==> config.mk <==
export PLATFORM = asap7
export DESIGN_NAME = pktunit_axis_arb
export DESIGN_NICKNAME = d
export VERILOG_FILES = /design/src/rtl/pktunit_axis_arb.sv
export SDC_FILE = /design/constraint.sdc
export NUM_CORES = 1
export LEC_CHECK = 0
export BUFFER_PORTS_ARGS = -buffer_cell BUFx3_ASAP7_75t_R
export CAP_MARGIN = 40
export CELL_PAD_IN_SITES_DETAIL_PLACEMENT = 0
export CELL_PAD_IN_SITES_GLOBAL_PLACEMENT = 2
export CORE_ASPECT_RATIO = 0.7
export CORE_MARGIN = 1.2
export CORE_UTILIZATION = 14
export CORNER = TC
export DETAILED_ROUTE_END_ITERATION = 8
export GPL_TIMING_DRIVEN = 1
export PLACE_DENSITY_LB_ADDON = 0.1
export SYNTH_ARGS = -nofsm -noshare
export SYNTH_HDL_FRONTEND = slang
export SYNTH_SLANG_ARGS = --single-unit
export TNS_END_PERCENT = 50
==> constraint.sdc <==
# times in ps, capacitances in fF
create_clock -name clk -period 790 [get_ports clk]
set_clock_uncertainty 5 [all_clocks]
set_input_delay 158 -clock clk [delete_from_list [all_inputs] [get_ports clk]]
set_output_delay 158 -clock clk [all_outputs]
set_load 0.5 [all_outputs]
==> src/rtl/pktunit_axis_arb.sv <==
// pktunit_axis_arb
// Round-robin packet arbiter merging NUM_IN pktunit streams onto one output.
// Each stream has three sub-channels (flags, data, eop) with their own
// valid/ready. One flags word is forwarded per packet, then data+eop beats
// move together until a beat with a non-zero eop mask. The grant is held for
// the whole packet, so packets never interleave.
//
// Ports:
//   clk, rst                     clock, synchronous active-high reset
//   in_data_d/v/r                per-input data beats (slice i = DATA_BYTES*8 bits)
//   in_flags_d/v/r               per-input packet flags (slice i = 8 bits)
//   in_eop_d/v/r                 per-input byte-end mask (slice i = DATA_BYTES bits)
//   out_data_*, out_flags_*, out_eop_*   merged output stream
//   grant                        current / most recently granted input
//   busy                         high while a packet is being forwarded
//
// Optional build macro PKTUNIT_ARB_STATS_EN adds:
//   pkt_cnt  [NUM_IN*32]         per-input completed packet counters
//   beat_cnt [32]                total beat transfers
module pktunit_axis_arb #(
  parameter int NUM_IN = 2,
  parameter int DATA_BYTES = 8,
  localparam int GW = $clog2(NUM_IN)
) (
  input  logic                         clk,
  input  logic                         rst,
  input  logic [NUM_IN*DATA_BYTES*8-1:0] in_data_d,
  input  logic [NUM_IN-1:0]            in_data_v,
  output logic [NUM_IN-1:0]            in_data_r,
  input  logic [NUM_IN*8-1:0]          in_flags_d,
  input  logic [NUM_IN-1:0]            in_flags_v,
  output logic [NUM_IN-1:0]            in_flags_r,
  input  logic [NUM_IN*DATA_BYTES-1:0] in_eop_d,
  input  logic [NUM_IN-1:0]            in_eop_v,
  output logic [NUM_IN-1:0]            in_eop_r,
  output logic [DATA_BYTES*8-1:0]      out_data_d,
  output logic                         out_data_v,
  input  logic                         out_data_r,
  output logic [7:0]                   out_flags_d,
  output logic                         out_flags_v,
  input  logic                         out_flags_r,
  output logic [DATA_BYTES-1:0]        out_eop_d,
  output logic                         out_eop_v,
  input  logic                         out_eop_r,
  output logic [GW-1:0]                grant,
  output logic                         busy
`ifdef PKTUNIT_ARB_STATS_EN
  ,
  output logic [NUM_IN*32-1:0]         pkt_cnt,
  output logic [31:0]                  beat_cnt
`endif
);

  localparam int DW = DATA_BYTES * 8;

  typedef enum logic [1:0] {
    S_IDLE  = 2'd0,
    S_FLAGS = 2'd1,
    S_DATA  = 2'd2
  } state_t;

  state_t          state_q;
  logic [GW-1:0]   grant_q;
  logic [GW-1:0]   rr_ptr_q;
  logic            busy_q;

  logic [GW-1:0]   pick_s;
  logic            pair_v_s;
  logic            beat_xfer_s;
  logic            last_beat_s;

  // (base + step) mod NUM_IN; step is always < NUM_IN so one subtraction suffices
  function automatic logic [GW-1:0] next_idx(input logic [GW-1:0] base, input int step);
    int sum;
    sum = int'(base) + step;
    if (sum >= NUM_IN) begin
      sum = sum - NUM_IN;
    end
    return sum[GW-1:0];
  endfunction

  // Round-robin pick: scan downwards so the entry closest to rr_ptr is assigned last and wins
  always_comb begin
    pick_s = rr_ptr_q;
    for (int k = NUM_IN - 1; k >= 0; k--) begin
      pick_s = in_flags_v[next_idx(rr_ptr_q, k)] ? next_idx(rr_ptr_q, k) : pick_s;
    end
  end

  // Datapath mux and handshake steering, driven purely from the registered grant
  always_comb begin
    out_data_d  = in_data_d[int'(grant_q)*DW +: DW];
    out_flags_d = in_flags_d[int'(grant_q)*8 +: 8];
    out_eop_d   = in_eop_d[int'(grant_q)*DATA_BYTES +: DATA_BYTES];
    pair_v_s    = in_data_v[grant_q] & in_eop_v[grant_q];
    out_data_v  = 1'b0;
    out_flags_v = 1'b0;
    out_eop_v   = 1'b0;
    in_data_r   = {NUM_IN{1'b0}};
    in_flags_r  = {NUM_IN{1'b0}};
    in_eop_r    = {NUM_IN{1'b0}};
    case (state_q)
      S_IDLE: begin
        out_flags_v = 1'b0;
      end
      S_FLAGS: begin
        out_flags_v         = in_flags_v[grant_q];
        in_flags_r[grant_q] = out_flags_r;
      end
      S_DATA: begin
        out_data_v = pair_v_s;
        out_eop_v  = pair_v_s;
        // input ready only when the whole beat moves, so data and eop stay aligned
        in_data_r[grant_q] = out_data_r & out_eop_r & pair_v_s;
        in_eop_r[grant_q]  = out_data_r & out_eop_r & pair_v_s;
      end
      default: begin
        out_flags_v = 1'b0;
      end
    endcase
  end

  assign beat_xfer_s = (state_q == S_DATA) & out_data_v & out_eop_v & out_data_r & out_eop_r;
  assign last_beat_s = beat_xfer_s & (|out_eop_d);

  // Packet-level FSM: arbitrate in IDLE, forward flags, then beats until the last one
  always_ff @(posedge clk) begin
    if (rst) begin
      state_q  <= S_IDLE;
      grant_q  <= {GW{1'b0}};
      rr_ptr_q <= {GW{1'b0}};
      busy_q   <= 1'b0;
    end else begin
      case (state_q)
        S_IDLE: begin
          if (|in_flags_v) begin
            grant_q <= pick_s;
            state_q <= S_FLAGS;
            busy_q  <= 1'b1;
          end
        end
        S_FLAGS: begin
          if (out_flags_v & out_flags_r) begin
            state_q <= S_DATA;
          end
        end
        S_DATA: begin
          if (last_beat_s) begin
            state_q  <= S_IDLE;
            rr_ptr_q <= next_idx(grant_q, 1);
            busy_q   <= 1'b0;
          end
        end
        default: begin
          state_q <= S_IDLE;
          busy_q  <= 1'b0;
        end
      endcase
    end
  end

  assign grant = grant_q;
  assign busy  = busy_q;

`ifdef PKTUNIT_ARB_STATS_EN
  logic [NUM_IN*32-1:0] pkt_cnt_q;
  logic [31:0]          beat_cnt_q;

  // Statistics counters; both wrap naturally at 32 bits
  always_ff @(posedge clk) begin
    if (rst) begin
      pkt_cnt_q  <= {(NUM_IN*32){1'b0}};
      beat_cnt_q <= 32'd0;
    end else begin
      if (beat_xfer_s) begin
        beat_cnt_q <= beat_cnt_q + 32'd1;
      end
      if (last_beat_s) begin
        pkt_cnt_q[int'(grant_q)*32 +: 32] <= pkt_cnt_q[int'(grant_q)*32 +: 32] + 32'd1;
      end
    end
  end

  assign pkt_cnt  = pkt_cnt_q;
  assign beat_cnt = beat_cnt_q;
`endif

endmodule

==> results of run 1 <==
## final timing paths
check / startpoint / end / slack [ps]
hold / removal: busy$_SDFFE_PP0P_ / busy$_SDFFE_PP0P_ / 77
hold reg to reg: busy$_SDFFE_PP0P_ / busy$_SDFFE_PP0P_ / 77
setup reg to reg: grant$_SDFFE_PP0P_ / rr_ptr_q$_SDFFE_PP0P_ / 435
setup / recovery: grant$_SDFFE_PP0P_ / in_data_r[1] / 306
## worst reg2reg max path: stages, from the launching register on
cell and delay [ps]:
DFFHQNx2 63, BUFx3 42, BUFx24 44, OR5x1 63, OA21x2 19, OR5x1 55
AO21x1 25, OA211x2 34
## routing by layer
layer / track usage [%] / share of wire (%) / vias up / wire, um
M7: 0 / 0 / - / 0
M6: 0 / 0 / 0 / 0
M5: 4.57 / 13 / 2 / 148
M4: 6.05 / 23 / 137 / 266
M3: 8.02 / 29 / 326 / 329
M2: 12.2 / 35 / 1328 / 403
M1: - / - / 1258 / -
## state kept, by name, summed over array words and instances (netlist names)
signal and count:
busy 1, grant 1, state_q 2, rr_ptr_q 1
## cell families (layout without fill, tap and decap cells)
group                  count (synthesis)  in the layout  synth area share (%)
and+or+nand+nor                       96             96                  41.7
DFF                                    5              5                  6.99
AOI/OAI and AO/OA                     93             93                  40.5
buffers and inverters                 32            277                  10.8
## metrics by stage
stage	setup slack (ps)	utilization (%)	hold WS (ps)	cells	power, mW
after floorplan	340	-	74.6	226	0.0443
after global placement	311	30.4	77.8	539	0.0869
after detailed placement	319	30.9	77.1	541	0.0883
after CTS	311	31.2	77.9	545	0.0994
after global routing	291	31.2	81.0	545	0.103
final	306	31.2	77.3	545	0.0980
## layout by cell type (no fill, tap or decap), types with 2 or more instances in the layout
master	count
BUFx3	262
AND2x2	84
AO21x1	81
INVx1	8
AND3x1	5
OA211x2	4
DFFHQNx1	4
BUFx4	3
AO32x1	2
AO21x2	2
AND4x1	2
OR5x1	2
OA21x2	2
## layout make-up
cell class,count,area [um2],share of cell area (%)
clock buffer,4,0.379,0.837
inverter,9,0.423,0.934
multi-input combinational,189,17.2,37.9
sequential,5,1.47,3.25
tap,74,2.16,4.77
timing repair buffer,264,23.7,52.3
## power by group through the flow
| stage | logic [mW] | registers [mW] | clock network, mW |
|---|---|---|---|
| after CTS | 0.0788 | 0.00951 | 0.0111 |
| final | 0.0774 | 0.00951 | 0.0110 |
| after global placement | 0.0772 | 0.00970 | 0 |
| after global routing | 0.0815 | 0.00957 | 0.0117 |
| after detailed placement | 0.0786 | 0.00969 | 0 |
| after floorplan | 0.0350 | 0.00925 | 0 |
==> impl_metrics.toml, run 1 <==
[place]
place_hpwl_um = 997
port-buffer-count = 261
postPlaceCellArea_um2 = 44.9
gp_congestion = 0.542

[routing]
drtIter0Drc = 35
ant_nets = 0
wire_per_inst_um = 2.11
drc = 0
vias = 3051
dr.pass1.iters = 3
routed_wl_um = 1150
detail_route.vias_per_cell = 5.60

[pwr]
cellInternalPower_uw = 70.8
power_leakage_nw = 45.8
peakVddDrop_uv = 451
p_sw_share_pct = 27.7
powerDensity_mw_per_mm2 = 2160
power_frac_clock_pct = 11.3
power.switching_uw = 27.1
seq_power_share_pct = 9.7
comb_power_share_pct = 79.0

[synthesis]
syn_avg_cell_area_um2 = 0.0923
yosysWarnings = 1
synth_seq_cells = 5
synth.area.top_cells = "AND2x2 35%, AO21x1 34%, BUFx2 7.3%"
synth.net_count = 397
yosysTopAreaCell = "AND2x2"
synth_most_common_cell = "AND2x2"
synthFlopType = "DFFHQNx1"
synth_area_um2 = 20.9
synth_top_area_share_pct = 35.2
yosysSeqAreaShare_pct = 6.99
synth_cell_type_count = 19
syn_inst = 226
ys_async_sr_fraction_pct = 0
synth_common_cells = "84 x AND2x2, 81 x AO21x1, 21 x BUFx2"

[timing]
finalCriticalPeriod_ps = 484
setup_viol_count_final = 0
relSlewSlack_pct = 58.1
tns_ps = 0
maxSlewViolCount = 0
rsz0062_at_grt = "no"
post-route-period-util_pct = 61.2
clock.fmax_ghz = 2.07
hold_viol = 0
worst_pin_slew_ps = 134

[grt]
grt_remaining_overflow = 0
grt_usage_pct = 6.05
grt_pass1_wl_um = 1640
grt_max_degree = 63
grt_pass1_vias = 3020

[die]
die_y_um = 12.6
die_w_um = 17.0
core.rowCount = 37
start_util_pct = 14.4
die_area_um2 = 214
ios = 262
fp.coreArea_um2 = 145

[worst_setup_path]
worst-path-buf-inv = 2
cp.required_ps = 627
path_depth = 5
cpPeakStageDelay_ps = 63
reg2regPathDepth = 7
start_kind = "flop"
worstPathMaxFanout = 51
cp_slowest_cell = "DFFHQNx2"
worst_path_dominant_cell_family = "simple AND/OR/NAND/NOR gates"
path_class = "flop to output pin"
cp_cell_sequence = "INVx3 -> AO32x1 -> AND5x2 -> AND2x2 -> BUFx3"
cp.arrival_ps = 321
worst_setup_path_end_kind = "output pin"

[finish]
fill_cells = 735
drive_gt1_share_pct = 77.1
antenna_cells = 0
nets = 643
area_growth_pct = 117
design_area_um2 = 45.3

[clocking]
cts-root-buf = "BUFx4"
hold_buffers = 0
clk_latency_ps = 45
path_clk_slew_ps = 11
cts_buffers = 3
cts_tree = "done"
h-tree-depth = 1
clk_path_buf_depth = 2
cts_sinks = 5
post_cts.repair.setup_buffers = 0
ctsResizeCount = 0

[min_path]
hold_depth = 3
hold_class = "flop to flop"

[job]
cap_viol_max_count = 0

[run_status]
outcome = "finished, final reports clean"
No activity file was read; power rests on OpenSTA's default activity.
==> inputs of run 2 (changes only) <==
--- a/config.mk
+++ b/config.mk
@@ -11,7 +11,7 @@
 export CELL_PAD_IN_SITES_GLOBAL_PLACEMENT = 2
 export CORE_ASPECT_RATIO = 0.7
 export CORE_MARGIN = 1.2
-export CORE_UTILIZATION = 14
+export CORE_UTILIZATION = 11
 export CORNER = TC
 export DETAILED_ROUTE_END_ITERATION = 8
 export GPL_TIMING_DRIVEN = 1
==> constraint.sdc (replaced) <==
# times in ps, capacitances in fF
create_clock -name clk -period 410 [get_ports clk]
set_clock_uncertainty 5 [all_clocks]
set_input_delay 82 -clock clk [delete_from_list [all_inputs] [get_ports clk]]
set_output_delay 82 -clock clk [all_outputs]
set_load 0.5 [all_outputs]
==> impl_metrics.toml, run 2 (same netlist as run 1, synthesis figures left out) <==
[timing]
setup_viol_count_final = 0
tns_ps = 0
postLayoutSetupSlackWorst_ps = 39.1
relSlewSlack_pct = 43.7
post-route-period-util_pct = 90.5
rsz0062_at_grt = "no"
clock.fmax_ghz = 2.70
maxSlewViolCount = 0
hold_viol = 0
worst_pin_slew_ps = 180
finalCriticalPeriod_ps = 371
hold_slack_ps = 57.1

[worst_setup_path]
ff2ff_setup_slack_ps = 71
worstPathMaxFanout = 85
cp.required_ps = 323
start_kind = "flop"
cp.arrival_ps = 284
reg2regPathDepth = 6
worst_setup_path_end_kind = "output pin"
path_class = "flop to output pin"

[clocking]
path_clk_slew_ps = 11
ctsResizeCount = 0
clk_latency_ps = 46
cts-root-buf = "BUFx4"
clk_path_buf_depth = 2
post_cts.repair.setup_buffers = 0
cts_sinks = 5
cts_tree = "done"
h-tree-depth = 1
cts_buffers = 3
hold_buffers = 0

[min_path]
hold_depth = 3
hold_class = "input port to flop"

[routing]
ant_nets = 0
dr.pass1.iters = 4
routed_wl_um = 1190
wire_per_inst_um = 2.14
wl_m4_um = 249
wl_m3_um = 343
detail_route.vias_per_cell = 5.57
vias = 3091
drtIter0Drc = 40
drc = 0
m2_length_um = 455

[grt]
grt_max_degree = 86
grt_pass1_wl_um = 1710
grt_remaining_overflow = 0
grt_usage_pct = 5.15
grt_pass1_vias = 3007

[pwr]
power_leakage_nw = 44.7
peakVddDrop_uv = 1120
powerDensity_mw_per_mm2 = 4320
power_uw = 195

[die]
die_y_um = 13.9
fp.coreArea_um2 = 186
core.rowCount = 42
die_area_um2 = 263
die_w_um = 18.9
ios = 262
start_util_pct = 11.2

[place]
gp_congestion = 0.526
place_hpwl_um = 1020
port-buffer-count = 261
dp_cells = 551
dpl_worst_slack_ps = 86.0

[finish]
final_common_cell = "BUFx3"
instances_no_fill = 555
layout_common_cells = "262 x BUFx3, 84 x AND2x2, 81 x AO21x1, 8 x INVx1, 5 x AND3x1"
drive_gt1_share_pct = 77.1
nets = 643
top_register = "state_q"
largest_reg_flops = 2
antenna_cells = 0
area_growth_pct = 117

[run_status]
outcome = "finished, final reports clean"

[job]
cap_viol_max_count = 0
-- run 2: cell types whose count changed in the layout (fill, tap and decap cells not counted) --
cell | before | now
BUFx6f | 0 | 2
BUFx16f | 1 | 0
BUFx2 | 1 | 0
BUFx24 | 1 | 0
BUFx10 | 0 | 1
-- run 2: final timing paths --
check / endpoint / startpoint
max reg2reg: rr_ptr_q$_SDFFE_PP0P_ / grant$_SDFFE_PP0P_
min: grant$_SDFFE_PP0P_ / rst
max: in_eop_r[1] / grant$_SDFFE_PP0P_
min reg2reg: busy$_SDFFE_PP0P_ / busy$_SDFFE_PP0P_
-- run 2: critical path, cell delays in order, from the launching register on --
cell and delay, ps:
DFFHQNx2 67, INVx3 12, BUFx6f 32, AND2x2 58, BUFx3 20
-- run 2: through the flow --
stage / instance area, um2 / util (%)
final: 45.2 / 24.3
after detailed placement: 44.7 / 24.0
after floorplan: 20.9 / -
after global routing: 45.2 / 24.3
after CTS: 45.2 / 24.3
after global placement: 44.7 / 24.0
-- run 2: power by group --
group | leakage [nW] | internal [mW] | switching [mW] | total [mW]
Clock | 0.665 | 0.0232 | 0.00699 | 0.0302
Combinational | 42.9 | 0.102 | 0.0443 | 0.147
Sequential | 1.18 | 0.0165 | 0.00197 | 0.0185
Total | 44.7 | 0.142 | 0.0532 | 0.195
-- run 2: layout make-up --
type                       instances  area (um2)
clock buffer                       4       0.510
fill                             917         141
inverter                           9       0.423
multi-input combinational        189        17.2
sequential                         5        1.47
tap                               84        2.45
timing repair buffer             264        23.2
-- run 2: per-layer routing --
layer / vias to the layer above / part of all wire [%] / global-route usage, %
M2: 1401 / 38 / 11.0
M4: 118 / 21 / 5.18
M3: 312 / 29 / 6.66
M5: 2 / 12 / 3.30
M6: 0 / 0 / 0
M1: 1258 / - / -
M7: - / 0 / 0
==> inputs of run 3 (changes only) <==
--- a/config.mk
+++ b/config.mk
@@ -16,6 +16,7 @@
 export DETAILED_ROUTE_END_ITERATION = 8
 export GPL_TIMING_DRIVEN = 1
 export PLACE_DENSITY_LB_ADDON = 0.1
+export RECOVER_POWER = 25
 export SYNTH_ARGS = -nofsm -noshare
 export SYNTH_HDL_FRONTEND = slang
 export SYNTH_SLANG_ARGS = --single-unit
==> impl_metrics.toml, run 3 (same netlist as run 1, synthesis figures left out) <==
[run_status]
outcome = "finished, final reports clean"

[routing]
routed_wl_um = 1190
dr.pass1.iters = 4
drtIter0Drc = 40
drc = 0
wire_per_inst_um = 2.14
detail_route.vias_per_cell = 5.57
vias = 3089
ant_nets = 0

[pwr]
peakVddDrop_uv = 1120
power_uw = 193
powerDensity_mw_per_mm2 = 4290
power_leakage_nw = 43.9

[timing]
clock.fmax_ghz = 2.70
finalCriticalPeriod_ps = 370
rsz0062_at_grt = "no"
tns_ps = 0
hold_viol = 0
setup_viol_count_final = 0
post-route-period-util_pct = 90.4
relSlewSlack_pct = 43.7
worst_pin_slew_ps = 180
maxSlewViolCount = 0
postLayoutSetupSlackWorst_ps = 39.5

[finish]
final_common_cell = "BUFx3"
ff_latch_area_um2 = 1.47
antenna_cells = 0
layout_common_cells = "240 x BUFx3, 84 x AND2x2, 81 x AO21x1, 22 x BUFx2, 8 x INVx1"
postLayoutCoreUtil_pct = 24.1
top_register = "state_q"
fill_cells = 928
area_growth_pct = 115
largest_reg_flops = 2
nets = 643
drive_gt1_share_pct = 77.1
instances_no_fill = 555
multiInputGateArea_um2 = 17.2

[clocking]
cts_buffers = 3
h-tree-depth = 1
ctsResizeCount = 0
path_clk_slew_ps = 11
cts_sinks = 5
cts-root-buf = "BUFx4"
cts_tree = "done"
hold_buffers = 0
clk_path_buf_depth = 2
post_cts.repair.setup_buffers = 0
clk_latency_ps = 46

[grt]
grt_usage_pct = 5.15
grt_pass1_vias = 3007
grt_remaining_overflow = 0
grt_pass1_wl_um = 1710
grt_max_degree = 86

[place]
port-buffer-count = 261
gp_congestion = 0.526
place_hpwl_um = 1020
dp_cells = 551
dpl_worst_slack_ps = 86.0

[die]
core.rowCount = 42
die_w_um = 18.9
die_y_um = 13.9
die_area_um2 = 263
fp.coreArea_um2 = 186
start_util_pct = 11.2
ios = 262

[min_path]
hold_class = "input port to flop"

[worst_setup_path]
cp.arrival_ps = 283
cp.required_ps = 323
path_class = "flop to output pin"
worstPathMaxFanout = 85
start_kind = "flop"
worst_setup_path_end_kind = "output pin"

[job]
cap_viol_max_count = 0
==> run 3: final timing paths <==
check / end / depth (start not counted) / start / slack [ps]
hold / removal: grant$_SDFFE_PP0P_ / 3 / rst / 57
hold reg to reg: busy$_SDFFE_PP0P_ / 3 / busy$_SDFFE_PP0P_ / 79
setup reg to reg: rr_ptr_q$_SDFFE_PP0P_ / 6 / grant$_SDFFE_PP0P_ / 72
setup / recovery: in_eop_r[1] / 4 / grant$_SDFFE_PP0P_ / 40
==> run 3: report_power, final <==
| group | leakage, nW | internal, mW | switching, mW |
|---|---|---|---|
| Sequential | 1.18 | 0.0165 | 0.00196 |
| Combinational | 42.1 | 0.100 | 0.0440 |
| Clock | 0.665 | 0.0232 | 0.00698 |
| Total | 43.9 | 0.140 | 0.0530 |
==> run 3: final cells by class <==
class / count / share of cell area [%]
multi-input combinational: 189 / 38.2
inverter: 9 / 0.942
sequential: 5 / 3.28
clock buffer: 4 / 1.14
timing repair buffer: 264 / 51.0
tap: 84 / 5.45
==> run 3: worst max-delay path: stages (launching register included) <==
cell and delay, ps:
DFFHQNx2 66, INVx3 12, BUFx6f 32, AND2x2 58
BUFx3 20
==> run 3: routing by layer <==
layer  vias to the layer above  wire length (um)  GRT usage, %
M4                         118               250          5.18
M2                        1399               455          11.0
M3                         312               342          6.66
M6                           0                 0             0
M5                           2               141          3.30
M7                           -                 0             0
M1                        1258                 -             -
==> run 3: stage by stage <==
step	area, um2	hold slack, ps
finish	44.9	57.1
CTS	45.2	57.9
global route	44.9	58.4
global placement	44.7	78.1
floorplan	20.9	74.6
detailed placement	44.7	78.2
